File: config.mk
export PLATFORM = ihp-sg13g2
export DESIGN_NAME = alu_arbiter
export DESIGN_NICKNAME = d
export VERILOG_FILES = /design/src/rtl/alu_arbiter.sv
export SDC_FILE = /design/constraint.sdc
export NUM_CORES = 1
export LEC_CHECK = 0
export BUFFER_PORTS_ARGS = -buffer_cell sg13g2_buf_2
export CAP_MARGIN = 20
export CORE_ASPECT_RATIO = 0.5
export CORE_UTILIZATION = 30
export DETAILED_ROUTE_END_ITERATION = 10
export GPL_TIMING_DRIVEN = 1
export PLACE_DENSITY_LB_ADDON = 0.05
export SYNTH_ARGS = -nofsm -noshare
export SYNTH_HDL_FRONTEND = slang
export SYNTH_SLANG_ARGS = --single-unit
File: constraint.sdc
create_clock -name clk_i -period 1.5 [get_ports clk_i]
set_clock_uncertainty 0.2 [all_clocks]
set_input_delay 0.225 -clock clk_i [delete_from_list [all_inputs] [get_ports clk_i]]
set_output_delay 0.225 -clock clk_i [all_outputs]
set_load 0.005 [all_outputs]
File: src/rtl/alu_arbiter.sv
// Round-robin arbiter sharing one registered ALU between two valid/ready requesters.
// Define CALC_ARB_FIXED_PRIO_EN for fixed priority (requester 0 wins ties) instead of round-robin.
module alu_arbiter #(
    parameter int NUM_W   = 16,
    parameter int OP_W    = 4,
    parameter int LATENCY = 1
) (
    input  logic             clk_i,
    input  logic             rst_ni,
    input  logic [1:0]       req_valid_i,
    output logic [1:0]       req_ready_o,
    input  logic [NUM_W-1:0] req0_left_i,
    input  logic [NUM_W-1:0] req0_right_i,
    input  logic [OP_W-1:0]  req0_op_i,
    input  logic [NUM_W-1:0] req1_left_i,
    input  logic [NUM_W-1:0] req1_right_i,
    input  logic [OP_W-1:0]  req1_op_i,
    output logic [1:0]       rsp_valid_o,
    output logic [NUM_W-1:0] rsp_result_o,
    output logic [NUM_W-1:0] alu_left_o,
    output logic [NUM_W-1:0] alu_right_o,
    output logic [OP_W-1:0]  alu_op_o,
    input  logic [NUM_W-1:0] alu_result_i,
    output logic             busy_o
);

    localparam int CNT_W = (LATENCY > 1) ? $clog2(LATENCY + 1) : 1;

    if (LATENCY < 1) begin : g_lat_chk
        $error("alu_arbiter: LATENCY must be >= 1");
    end

    typedef struct packed {
        logic [NUM_W-1:0] left;
        logic [NUM_W-1:0] right;
        logic [OP_W-1:0]  op;
    } req_t;

    typedef enum logic [1:0] {IDLE, WAIT, RESP} state_t;

    state_t           state_q, state_d;
    req_t [1:0]       req;
    req_t             lat_q;
    logic [NUM_W-1:0] res_q;
    logic [CNT_W-1:0] cnt_q;
    logic             last_grant_q;
    logic [1:0]       grant;

    assign req[0] = {req0_left_i, req0_right_i, req0_op_i};
    assign req[1] = {req1_left_i, req1_right_i, req1_op_i};

    // grant is only ever non-zero in IDLE, and is a subset of req_valid_i,
    // so |grant is exactly the transfer condition.
    always_comb begin
        state_d = state_q;
        grant   = 2'b00;
        unique case (state_q)
            IDLE: begin
                unique case (req_valid_i)
                    2'b01:   grant = 2'b01;
                    2'b10:   grant = 2'b10;
`ifdef CALC_ARB_FIXED_PRIO_EN
                    2'b11:   grant = 2'b01;
`else
                    2'b11:   grant = last_grant_q ? 2'b01 : 2'b10;
`endif
                    default: grant = 2'b00;
                endcase
                if (|grant) state_d = WAIT;
            end
            WAIT:    if (cnt_q == '0) state_d = RESP;
            RESP:    state_d = IDLE;
            default: state_d = IDLE;
        endcase
    end

    always_ff @(posedge clk_i or negedge rst_ni) begin
        if (!rst_ni) begin
            state_q      <= IDLE;
            last_grant_q <= 1'b1;
            lat_q        <= '0;
            res_q        <= '0;
            cnt_q        <= '0;
        end else begin
            state_q <= state_d;
            unique case (state_q)
                IDLE: begin
                    if (|grant) begin
                        last_grant_q <= grant[1];
                        lat_q        <= grant[1] ? req[1] : req[0];
                        cnt_q        <= CNT_W'(LATENCY - 1);
                    end
                end
                WAIT: begin
                    if (cnt_q == '0) res_q <= alu_result_i;
                    else             cnt_q <= cnt_q - CNT_W'(1);
                end
                default: ;
            endcase
        end
    end

    // Reset gates ready so every output reads 0 while rst_ni is low.
    assign req_ready_o  = rst_ni ? grant : 2'b00;
    assign busy_o       = (state_q != IDLE);
    assign alu_left_o   = busy_o ? lat_q.left  : '0;
    assign alu_right_o  = busy_o ? lat_q.right : '0;
    assign alu_op_o     = busy_o ? lat_q.op    : '0;
    assign rsp_result_o = res_q;

    always_comb begin
        rsp_valid_o = 2'b00;
        if (state_q == RESP) rsp_valid_o[last_grant_q] = 1'b1;
    end

endmodule
# Word level (Yosys, flattened, before mapping)
# Index checks and enable logic that the tools add are counted.
# op_classes
n_reduce_logical	10
n_lt_le_gt_ge	2
bitwise	1
eq_ne	8
mux	18
n_addsub	1
# ops
operator	n
2-to-1 mux 36 bit	1
2-to-1 mux 16 bit	2
2-to-1 mux 2 bit	7
AND reduction 2 bit	4
== test 2 bit (second input constant)	3
inequality test 2 bit (second input constant)	3
case mux 2 bit (3 select lines)	1
== test 2 x 1 -> 1 bit (second input constant)	2
2-to-1 mux 4 bit	1
case mux 2 bit (2 select lines)	1
nonzero test 2 bit	2
OR reduction 2 bit	2
2-to-1 mux 1 bit	3
logical NOT 2 bit	1
less-than comparator 1 x 2 -> 1 bit (second input constant)	1
case mux 1 bit (2 select lines)	1
demux 1 bit (select 1 bit)	1
greater-or-equal comparator 1 bit (second input constant)	1
logical AND 1 bit	1
NOT 1 bit	1
subtractor 1 bit (second input constant)	1
# word_totals
inputBits	92
ff_bits	56
wordCells	47
output_inout_bits	57

# Longest topological paths before layout
# Gate-level depths: netlist of run 1.
# depth
word_depth	7
depth_mapped	6
mapped_depth_nobuf	4

# Worst setup path after synthesis of run 1
# Ideal clock, no wire load.
# synth_timing
path_type	register -> output
from	reg last_grant_q
to	out req_ready_o[1]
path_stages_with_launch	5
setup_slack_ps	402
path_buffers	2
t_arrival_ps	673
required_ps	1075
cell_sequence	dfrbpq_1 > nand2b_1 > buf_2 > buf_2 > and4_1
# synth_between
elab_chain_len	5
# synth_rtl
item	line_no	source
from (decl)	46	logic last_grant_q;
from (signal assigned)	89	last_grant_q <= grant[1];
2-to-1 mux 2 bit	65	2'b11: grant = last_grant_q ? 2'b01 : 2'b10;
case mux 2 bit (3 select lines)	59	unique case (req_valid_i)
2-to-1 mux 2 bit (2 in series)	57	unique case (state_q)
2-to-1 mux 2 bit	104	assign req_ready_o = rst_ni ? grant : 2'b00;
to (decl)	11	output logic [1:0] req_ready_o,
# No other way between the ends. The select of a mux whose other input is x is not followed.

# Worst setup path after layout of run 1
# layout_timing
from	reg state_q[0]
to	out alu_right_o[0]
# layout_between
elab_chain_len	2
# layout_rtl
item	line_no	source
from (decl)	41	state_t state_q, state_d;
from (signal assigned)	85	state_q <= state_d;
nonzero test 2 bit	105	assign busy_o = (state_q != IDLE);
2-to-1 mux 16 bit	107	assign alu_right_o = busy_o ? lat_q.right : '0;
to (decl)	21	output logic [NUM_W-1:0] alu_right_o,
# No other way between the ends.

==> run summary, run 1 <==
========================================================================================
Via-to-Cell Ratio                                                                   5.90
Floorplan die height                                                              132 um
Number of search-and-repair iterations in the first detailed-routing pass              6
Crit-path max FO                                                                       8
Netlist area before placement                                                  5650 um^2
Count of input and output buffers                                                    148
Unrepaired setup endpoints after global routing                                    false
Switching power summed over all nets                                             1.92 mW
Max Freq                                                                       0.724 GHz
Overall fraction of global-route tracks in use                                     7.16%
Total number of H-tree levels                                                          3
Insertion delay to the later sink of the worst-skew pair                         0.18 ns
Boundary pin count                                                                   149
Fraction of final layout cells with drive strength greater than 1                  33.1%
Yosys Warn Count                                                                       1
Total clock buffers created by CTS                                                     9
Pre-CTS worst setup slack                                                       0.146 ns
Placed Cells                                                                         529
Inserted Diodes                                                                        0
Number of synthesized register bits                                                   55
Clock tree from TritonCTS                                                          built
Fillers                                                                             1182
Arrival @ worst endpoint                                                         0.96 ns
Post-CTS setup buffer count                                                            0
Setup tns final                                                                     0 ns
Internal power contribution                                                      4.81 mW
Library cell with the largest summed area after synthesis                   sg13g2_dfrbpq_1
Number of antenna violations at the first check in global routing                      0
Cells taking the most area after synthesis                                  sg13g2_dfrbpq_1 (48%), sg13g2_a21oi_1 (12%), sg13g2_and2_1 (12%), sg13g2_a221oi_1 (9.2%), sg13g2_o21ai_1 (5.8%)
Switching share of power                                                           28.5%
Initial drt markers                                                                  220
Initial Utilization                                                                30.9%
Fin crit period                                                                  1.38 ns
Class of the worst hold path                                                input pin to register
Pwr/cell area                                                                890 nW/um^2
Average wire per standard cell                                                   30.1 um
Via count of the first global-routing pass                                          3544
Commonest cells post-synth                                                  sg13g2_a21oi_1 (74), sg13g2_and2_1 (74), sg13g2_dfrbpq_1 (55), sg13g2_a221oi_1 (36), sg13g2_o21ai_1 (36)
Largest buffer count on any clock path                                                 2
Post-route DRC violation count                                                         0
Fraction of power consumed by the clock network                                    12.0%
Total power consumption of the routed design                                     6.73 mW
Combinational power share                                                          39.7%
Post-layout nets                                                                     634
Net Count, Synth                                                                     438
Result of the run                                                           finished, final reports clean
Flip-flop cell with the highest count after synthesis                       sg13g2_dfrbpq_1
Vias                                                                                3192
Post-synthesis cell count                                                            346
Part of the cycle the worst path needs                                             92.1%
Final hold violation count                                                             0
Area growth syn-to-layout                                                          33.7%
Placer congestion estimate                                                         0.529
Area of all placed cells without fillers                                       7560 um^2
Remaining antenna violation count                                                      0
Global route total overflow                                                            0
Leakage dissipation                                                               711 nW
Cell at the root of the clock tree                                          sg13g2_buf_8
Largest voltage drop on the vdd net                                              9760 uV
Core area                                                                     18300 um^2
Row count                                                                             25
Max-fanout violation count                                                             0
Post-route setup slack                                                          0.118 ns
Type of element capturing the critical path                                 primary output
Transition time at the pin with the least slew margin                           0.219 ns
Half-perimeter wire length of the detailed placement result                     13600 um
Maximum number of pins on one net before global-route repair                           9
Clock net sink count                                                                  55
Sum of routed wire length over all layers                                       16300 um
Setup violations, final                                                                0
Mapped Avg Cell Area                                                           16.3 um^2
X dimension of the die                                                            229 um
Area share of the largest cell type after synthesis                                47.7%
Distinct cell type count after synthesis                                              19
Max Slew Vio Count                                                                     0
Category of the critical setup timing path                                  register to primary output
Number of maximum-capacitance violations                                               0
Required arrival time at the worst endpoint                                      1.07 ns
Global-route wire length before repair                                          24800 um
Type of origin of the critical path                                             register
Well tap count                                                                         0
Sequential cell fraction of total power                                            48.3%
Register clock-pin slew on the reported worst setup and hold paths               0.03 ns
Post-place instance area                                                       7300 um^2
Non-Filler Instances                                                                 541
Portion of the post-synthesis area used by sequential elements                     47.7%
Tightest slew margin relative to the limit                                         91.3%
Area of the die                                                               30300 um^2
========================================================================================
## through the flow
stage,hold WS [ns],utilization [%]
after detailed placement,0.0753,40.0
after global placement,0.0720,40.0
after CTS,0.00465,41.2
after global routing,0.00661,41.3
after floorplan,0.0602,-
final,0.0218,41.3
## placed cells by master (no fill, tap or decap)
cell type,count
sg13g2_buf_2,160
sg13g2_and2_1,74
sg13g2_a21oi_1,74
sg13g2_buf_1,57
sg13g2_dfrbpq_1,55
sg13g2_o21ai_1,36
sg13g2_a221oi_1,36
sg13g2_mux2_1,16
sg13g2_buf_8,13
sg13g2_nor2b_1,4
sg13g2_buf_4,3
sg13g2_inv_2,2
sg13g2_inv_1,2
sg13g2_dlygate4sd3_1,2
sg13g2_nor2_2,1
sg13g2_and3_1,1
sg13g2_nand2b_1,1
sg13g2_and4_1,1
sg13g2_or2_1,1
sg13g2_nor3_1,1
sg13g2_nor2_1,1
## power groups by stage
stage          combinational [mW]  sequential, mW  clock, mW
3_5_place_dp                 2.73            3.26          0
2_1_floorplan                1.44            3.18          0
3_3_place_gp                 2.69            3.25          0
6_report                     2.67            3.25      0.808
4_1_cts                      2.72            3.25      0.834
5_1_grt                      3.01            3.31      0.886
## critical path, stage by stage, from the launching register on
cell and delay (ns):
sg13g2_dfrbpq_1 0.20, sg13g2_nor2_2 0.06, sg13g2_inv_2 0.08, sg13g2_buf_8 0.10
sg13g2_buf_1 0.14, sg13g2_and2_1 0.13, sg13g2_buf_2 0.08
## final timing paths
kind,start,endpoint,slack (ns),cells after the start
worst max register to register,last_grant_q$_DFFE_PN1P_,lat_q[3]$_DFFE_PN0P_,0.23,5
worst min-delay path,req0_left_i[3],lat_q[23]$_DFFE_PN0P_,0.02,3
max in group asynchronous,rst_ni,lat_q[12]$_DFFE_PN0P_,0.59,3
worst min register to register,lat_q[25]$_DFFE_PN0P_,lat_q[25]$_DFFE_PN0P_,0.08,2
min in group asynchronous,rst_ni,state_q[1]$_DFFE_PN0P_,0.15,2
worst max-delay path,state_q[0]$_DFFE_PN0P_,alu_right_o[0],0.12,6
## routing by layer
layer | wire length [um] | vias up | GRT usage, %
Metal1 | - | 1690 | -
Metal2 | 8440 | 1457 | 16.5
Metal4 | 176 | 2 | 0
Metal3 | 7640 | 43 | 12.5
Metal5 | 14 | - | 0
## registers in the layout (all words and copies together), names as in the netlist
signal,cells
state_q,2
last_grant_q,1
rsp_result_o,16
lat_q,36
## cell families (layout without fill, tap and decap cells)
| family | after synthesis | count (layout) | synth area share [%] |
|---|---|---|---|
| simple gates | 85 | 85 | 13.8 |
| flops | 55 | 55 | 47.7 |
| buf+inv | 44 | 239 | 6.48 |
| mux | 16 | 16 | 5.14 |
| compound gates | 146 | 146 | 26.9 |
## repair_timing
item / 4_1_cts / 5_1_grt
hold endpoints to repair: 0 / 2
hold buffers: 0 / 2
resized for setup: 0 / 2
endpoints found under the setup margin: 0 / 16
## final cells by class
class / count / area [um^2] / area share (%)
inverters: 3 / 20.0 / 0.264
clock buffers: 9 / 212 / 2.81
repair buffers: 226 / 2040 / 26.9
multi-input cells: 247 / 2590 / 34.3
clock inverters: 1 / 5.44 / 0.0720
flip-flops and latches: 55 / 2690 / 35.6
Note: power is estimated with default switching activity, not from simulation.
==> run 2: changes to the inputs <==
Settings changed: MAX_ROUTING_LAYER set to Metal4.
==> run 2 against run 1 <==
Flip-flop and latch count did not move. Largest cell class unchanged. Die area stayed put. Hold slack lost 0.00086 ns. Global-route usage increased by 2.8 points. Via count grew 1.3%. Register-to-register slack barely moved. Combinational power is essentially flat.
==> run summary, run 2 (same netlist as run 1, synthesis figures left out) <==
========================================================================================
Result of the run                                                           finished, final reports clean
Reg-to-reg setup timing slack                                                    0.24 ns
Endpoint of the worst-slack reg-to-reg timing path                          lat_q[3]$_DFFE_PN0P_
Multi-input logic area                                                         2590 um^2
Capture endpoint of the worst hold path                                     lat_q[23]$_DFFE_PN0P_
Category of the critical setup timing path                                  register to primary output
Initial drt markers                                                                  183
Fin crit period                                                                  1.39 ns
Buffering stage count on the worst path with inverters included                        4
Slowest CP cell                                                             sg13g2_dfrbpq_1
Setup violations, final                                                                0
Cell at the root of the clock tree                                          sg13g2_buf_8
Area of the die                                                               30300 um^2
Part of the cycle the worst path needs                                             92.5%
Clock net sink count                                                                  55
Combinational power share                                                          39.8%
Arrival @ worst endpoint                                                         0.96 ns
Floorplan die height                                                              132 um
Vias                                                                                3234
Core area                                                                     18300 um^2
Total area of sequential cells                                                 2690 um^2
Total clock buffers created by CTS                                                     9
Type of origin of the critical path                                             register
Largest buffer count on any clock path                                                 2
Internal power contribution                                                      4.81 mW
Setup tns final                                                                     0 ns
Boundary pin count                                                                   149
Half-perimeter wire length of the detailed placement result                     13600 um
Remaining antenna violation count                                                      0
Kind of cell adding the most delay to the critical path                     buffers and inverters
Global route total overflow                                                            0
Leakage dissipation                                                               711 nW
Number of maximum-capacitance violations                                               0
Unrepaired setup endpoints after global routing                                    false
Via-to-Cell Ratio                                                                   5.98
Pwr/cell area                                                                892 nW/um^2
Switching power summed over all nets                                             1.93 mW
Initial Utilization                                                                30.9%
X dimension of the die                                                            229 um
Maximum number of pins on one net before global-route repair                           9
Total number of H-tree levels                                                          3
List of cells traversed by the critical path                                nor2_2 -> inv_2 -> buf_8 -> buf_1 -> and2_1 -> buf_2
Count of input and output buffers                                                    148
Crit-path max FO                                                                       8
Number of stages on the worst hold path                                                3
Inserted Diodes                                                                        0
Fillers                                                                             1182
Class of the worst hold path                                                input pin to register
Row count                                                                             25
Required arrival time at the worst endpoint                                      1.07 ns
Highest-count cells in the layout ignoring fill and taps                    sg13g2_buf_2 (160), sg13g2_and2_1 (74), sg13g2_a21oi_1 (74)
Utilization after layout                                                           41.3%
Max Freq                                                                       0.720 GHz
Number of search-and-repair iterations in the first detailed-routing pass              4
Final hold violation count                                                             0
Post-route DRC violation count                                                         0
Post-layout nets                                                                     634
Placer congestion estimate                                                         0.659
Clock tree from TritonCTS                                                          built
Startpoint of the most critical hold path                                   req0_left_i[3]
Transition time at the pin with the least slew margin                           0.219 ns
Fraction of power consumed by the clock network                                    12.2%
Source of the worst register-to-register timing path                        last_grant_q$_DFFE_PN1P_
Tightest slew margin relative to the limit                                         91.3%
Number of antenna violations at the first check in global routing                      0
Sum of routed wire length over all layers                                       16300 um
Well tap count                                                                         0
Switching share of power                                                           28.6%
Via count of the first global-routing pass                                          3554
Global-route wire length before repair                                          24800 um
Max-fanout violation count                                                             0
Overall fraction of global-route tracks in use                                     9.91%
Type of element capturing the critical path                                 primary output
Biggest cell delay along the critical path                                       0.20 ns
Register clock-pin slew on the reported worst setup and hold paths               0.03 ns
Commonest non-fill, non-tap cell in the layout                              sg13g2_buf_2
Max Slew Vio Count                                                                     0
Largest reg by FF count                                                            lat_q
Area growth syn-to-layout                                                          33.7%
Sequential cell fraction of total power                                            48.1%
Post-CTS setup buffer count                                                            0
Insertion delay to the later sink of the worst-skew pair                         0.18 ns
Largest register FFs                                                                  36
Largest voltage drop on the vdd net                                              9840 uV
Average wire per standard cell                                                   30.1 um
Fraction of final layout cells with drive strength greater than 1                  33.1%
Length in cells of the worst reg-to-reg path                                           5
========================================================================================
[run 2: cell counts in the layout (fill, tap and decap cells not counted)]
No cell type changed its count.
[run 2: metrics by stage]
stage | cell area, um^2 | hold slack (ns) | instances | power [mW] | setup WS, ns
2_1_floorplan | 5650 | 0.0602 | 346 | 4.62 | 0.402
3_3_place_gp | 7300 | 0.0720 | 529 | 5.95 | 0.192
3_5_place_dp | 7300 | 0.0753 | 529 | 5.99 | 0.146
4_1_cts | 7520 | 0.00465 | 539 | 6.81 | 0.00219
5_1_grt | 7560 | 0.00621 | 541 | 7.20 | 0.0108
6_report | 7560 | 0.0209 | 541 | 6.74 | 0.112
[run 2: worst max-delay path by stage]
| stage | from | end | slack [ns] | cells past startpoint |
|---|---|---|---|---|
| after global routing | last_grant_q$_DFFE_PN1P_ | req_ready_o[1] | 0.01 | 4 |
| after detailed placement | req_valid_i[1] | lat_q[21]$_DFFE_PN0P_ | 0.15 | 6 |
| after global placement | req_valid_i[1] | req_ready_o[0] | 0.19 | 6 |
| after floorplan | last_grant_q$_DFFE_PN1P_ | req_ready_o[1] | 0.40 | 4 |
| final | state_q[1]$_DFFE_PN0P_ | alu_right_o[0] | 0.11 | 6 |
| after CTS | state_q[1]$_DFFE_PN0P_ | alu_right_o[11] | 0.002 | 6 |
[run 2: layer usage]
metal,global-route usage [%],wire length (um),vias to the layer above
Metal2,16.6,8570,1504
Metal4,0,96,0
Metal3,12.5,7630,42
Metal5,-,0,-
Metal1,-,-,1688
[run 2: power by group through the flow]
stage / Sequential [mW] / Clock [mW] / Combinational (mW)
after floorplan: 3.18 / 0 / 1.44
after global placement: 3.25 / 0 / 2.69
after detailed placement: 3.26 / 0 / 2.73
after CTS: 3.25 / 0.834 / 2.72
after global routing: 3.31 / 0.886 / 3.01
final: 3.24 / 0.819 / 2.68
[run 2: what timing repair did]
action                                 4_1_cts  5_1_grt
resized for setup                            0        2
setup endpoints to repair                    0       18
hold buffers                                 0        2
endpoints found under the hold margin        0        2
[run 2: layout make-up]
class / instances / area share [%]
clock inverters: 1 / 0.0720
multi-input cells: 247 / 34.3
inverters: 3 / 0.264
repair buffers: 226 / 26.9
clock buffers: 9 / 2.81
flip-flops and latches: 55 / 35.6
[run 2: tightest hold or removal path: cells and delay by family]
| family | cells | cell delay, ns |
|---|---|---|
| compound gates | 2 | 0.09 |
| buf+inv | 1 | 0.06 |
==> run 3: changes to the inputs <==
Settings changed: HOLD_SLACK_MARGIN set to 0.05.
==> run 3 against run 2 <==
Global-route usage is 0.34 points higher. Combinational power is 3% higher. Design area is 11% higher. Hold slack better by 0.064 ns. Critical path type unchanged. Largest cell class is now buffers. Largest power group unchanged.
==> run summary, run 3 (same netlist as run 1, synthesis figures left out) <==
========================================================================================
Maximum number of pins on one net before global-route repair                           9
Insertion delay to the later sink of the worst-skew pair                         0.18 ns
Final hold violation count                                                             0
Number of maximum-capacitance violations                                               0
Largest buffer count on any clock path                                                 2
Commonest non-fill, non-tap cell in the layout                              sg13g2_buf_2
Wire length on Metal2                                                            8940 um
Via count of the first global-routing pass                                          3766
Number of search-and-repair iterations in the first detailed-routing pass              4
Crit-path max FO                                                                       8
Post-layout nets                                                                     684
Post-CTS setup buffer count                                                            0
Area of the die                                                               30300 um^2
Via-to-Cell Ratio                                                                   5.71
Max Freq                                                                       0.722 GHz
Pre-CTS worst setup slack                                                       0.146 ns
Half-perimeter wire length of the detailed placement result                     13600 um
Sum of routed wire length over all layers                                       16800 um
Global route total overflow                                                            0
Inserted Diodes                                                                        0
Tightest slew margin relative to the limit                                         91.3%
Required arrival time at the worst endpoint                                      1.07 ns
Total number of H-tree levels                                                          3
Well tap count                                                                         0
Length in cells of the worst reg-to-reg path                                           5
Global-route wire length before repair                                          26000 um
Average wire per standard cell                                                   28.4 um
Fraction of final layout cells with drive strength greater than 1                  30.3%
Total clock buffers created by CTS                                                     9
Clock tree from TritonCTS                                                          built
Number of antenna violations at the first check in global routing                      0
Total power consumption of the routed design                                     6.82 mW
Top routing layer used                                                            Metal4
Register clock-pin slew on the reported worst setup and hold paths               0.03 ns
Placer congestion estimate                                                         0.659
Unrepaired setup endpoints after global routing                                    false
Setup tns final                                                                     0 ns
Initial drt markers                                                                  205
Highest-count cells in the layout ignoring fill and taps                    sg13g2_buf_2 (160), sg13g2_and2_1 (74), sg13g2_a21oi_1 (74)
Leakage dissipation                                                               679 nW
Remaining antenna violation count                                                      0
Type of origin of the critical path                                             register
Startpoint of the most critical hold path                                   lat_q[25]$_DFFE_PN0P_
Row count                                                                             25
Max Slew Vio Count                                                                     0
Vias                                                                                3376
Reg-to-reg setup timing slack                                                    0.24 ns
Arrival @ worst endpoint                                                         0.96 ns
Class of the worst hold path                                                register to register
Fin crit period                                                                  1.38 ns
Core area                                                                     18300 um^2
Largest register FFs                                                                  36
Metal3 WL                                                                        7710 um
Largest voltage drop on the vdd net                                             13300 uV
Setup violations, final                                                                0
X dimension of the die                                                            229 um
Part of the cycle the worst path needs                                             92.3%
Transition time at the pin with the least slew margin                           0.219 ns
Clock net sink count                                                                  55
Type of element capturing the critical path                                 primary output
Boundary pin count                                                                   149
Pwr/cell area                                                                815 nW/um^2
Source of the worst register-to-register timing path                        last_grant_q$_DFFE_PN1P_
Count of input and output buffers                                                    148
Largest reg by FF count                                                            lat_q
Result of the run                                                           finished, final reports clean
Area growth syn-to-layout                                                          48.2%
Floorplan die height                                                              132 um
Max-fanout violation count                                                             0
Post-route setup slack                                                          0.116 ns
Endpoint of the worst-slack reg-to-reg timing path                          lat_q[9]$_DFFE_PN0P_
Number of stages on the worst hold path                                                2
Routed length on Metal4                                                           105 um
Cell at the root of the clock tree                                          sg13g2_buf_8
Post-route DRC violation count                                                         0
Category of the critical setup timing path                                  register to primary output
Overall fraction of global-route tracks in use                                     10.2%
Capture endpoint of the worst hold path                                     lat_q[25]$_DFFE_PN0P_
Initial Utilization                                                                30.9%
========================================================================================
==> run 3: per-stage QoR <==
stage	std cells	area (um^2)	utilization (%)	hold slack, ns
floorplan	346	5650	-	0.0602
global placement	529	7300	40.0	0.0720
detailed placement	529	7300	40.0	0.0753
CTS	591	8370	45.8	0.0864
global route	591	8380	45.8	0.0955
finish	591	8380	45.8	0.0844
==> run 3: what timing repair did <==
item	CTS	global route
resized for setup	0	2
endpoints found under the hold margin	52	0
endpoints found under the setup margin	0	18
hold buffers	52	0
==> run 3: worst max-delay path: stages, from the launching register on <==
cell	delay, ns
sg13g2_dfrbpq_1	0.20
sg13g2_nor2_2	0.05
sg13g2_inv_2	0.08
sg13g2_buf_8	0.10
sg13g2_buf_1	0.14
sg13g2_and2_1	0.13
sg13g2_buf_2	0.08
==> run 3: cell type report <==
class | instances | area (um^2)
sequential | 55 | 2690
inverter | 3 | 20.0
fill | 1121 | 9900
clock inverter | 1 | 5.44
clock buffer | 9 | 212
timing repair buffer | 276 | 2850
multi-input combinational | 247 | 2590
==> run 3: report_power, final <==
| group | switching, mW | internal, mW |
|---|---|---|
| clock network | 0.371 | 0.444 |
| registers | 0.254 | 2.99 |
| logic | 1.32 | 1.45 |
| total | 1.94 | 4.88 |
==> run 3: metal layers <==
layer,up-vias,GRT usage (%)
Metal5,-,-
Metal4,0,0
Metal3,28,12.7
Metal2,1558,17.4
Metal1,1790,-
==> run 3: worst max path at each step <==
stage                             startpoint                     to  slack [ns]  cells past startpoint
CTS                   state_q[1]$_DFFE_PN0P_        alu_right_o[11]       0.002                      6
finish                state_q[1]$_DFFE_PN0P_         alu_right_o[0]        0.12                      6
global placement              req_valid_i[1]         req_ready_o[0]        0.19                      6
floorplan           last_grant_q$_DFFE_PN1P_         req_ready_o[1]        0.40                      4
global route        last_grant_q$_DFFE_PN1P_         req_ready_o[1]        0.01                      4
detailed placement            req_valid_i[1]  lat_q[21]$_DFFE_PN0P_        0.15                      6
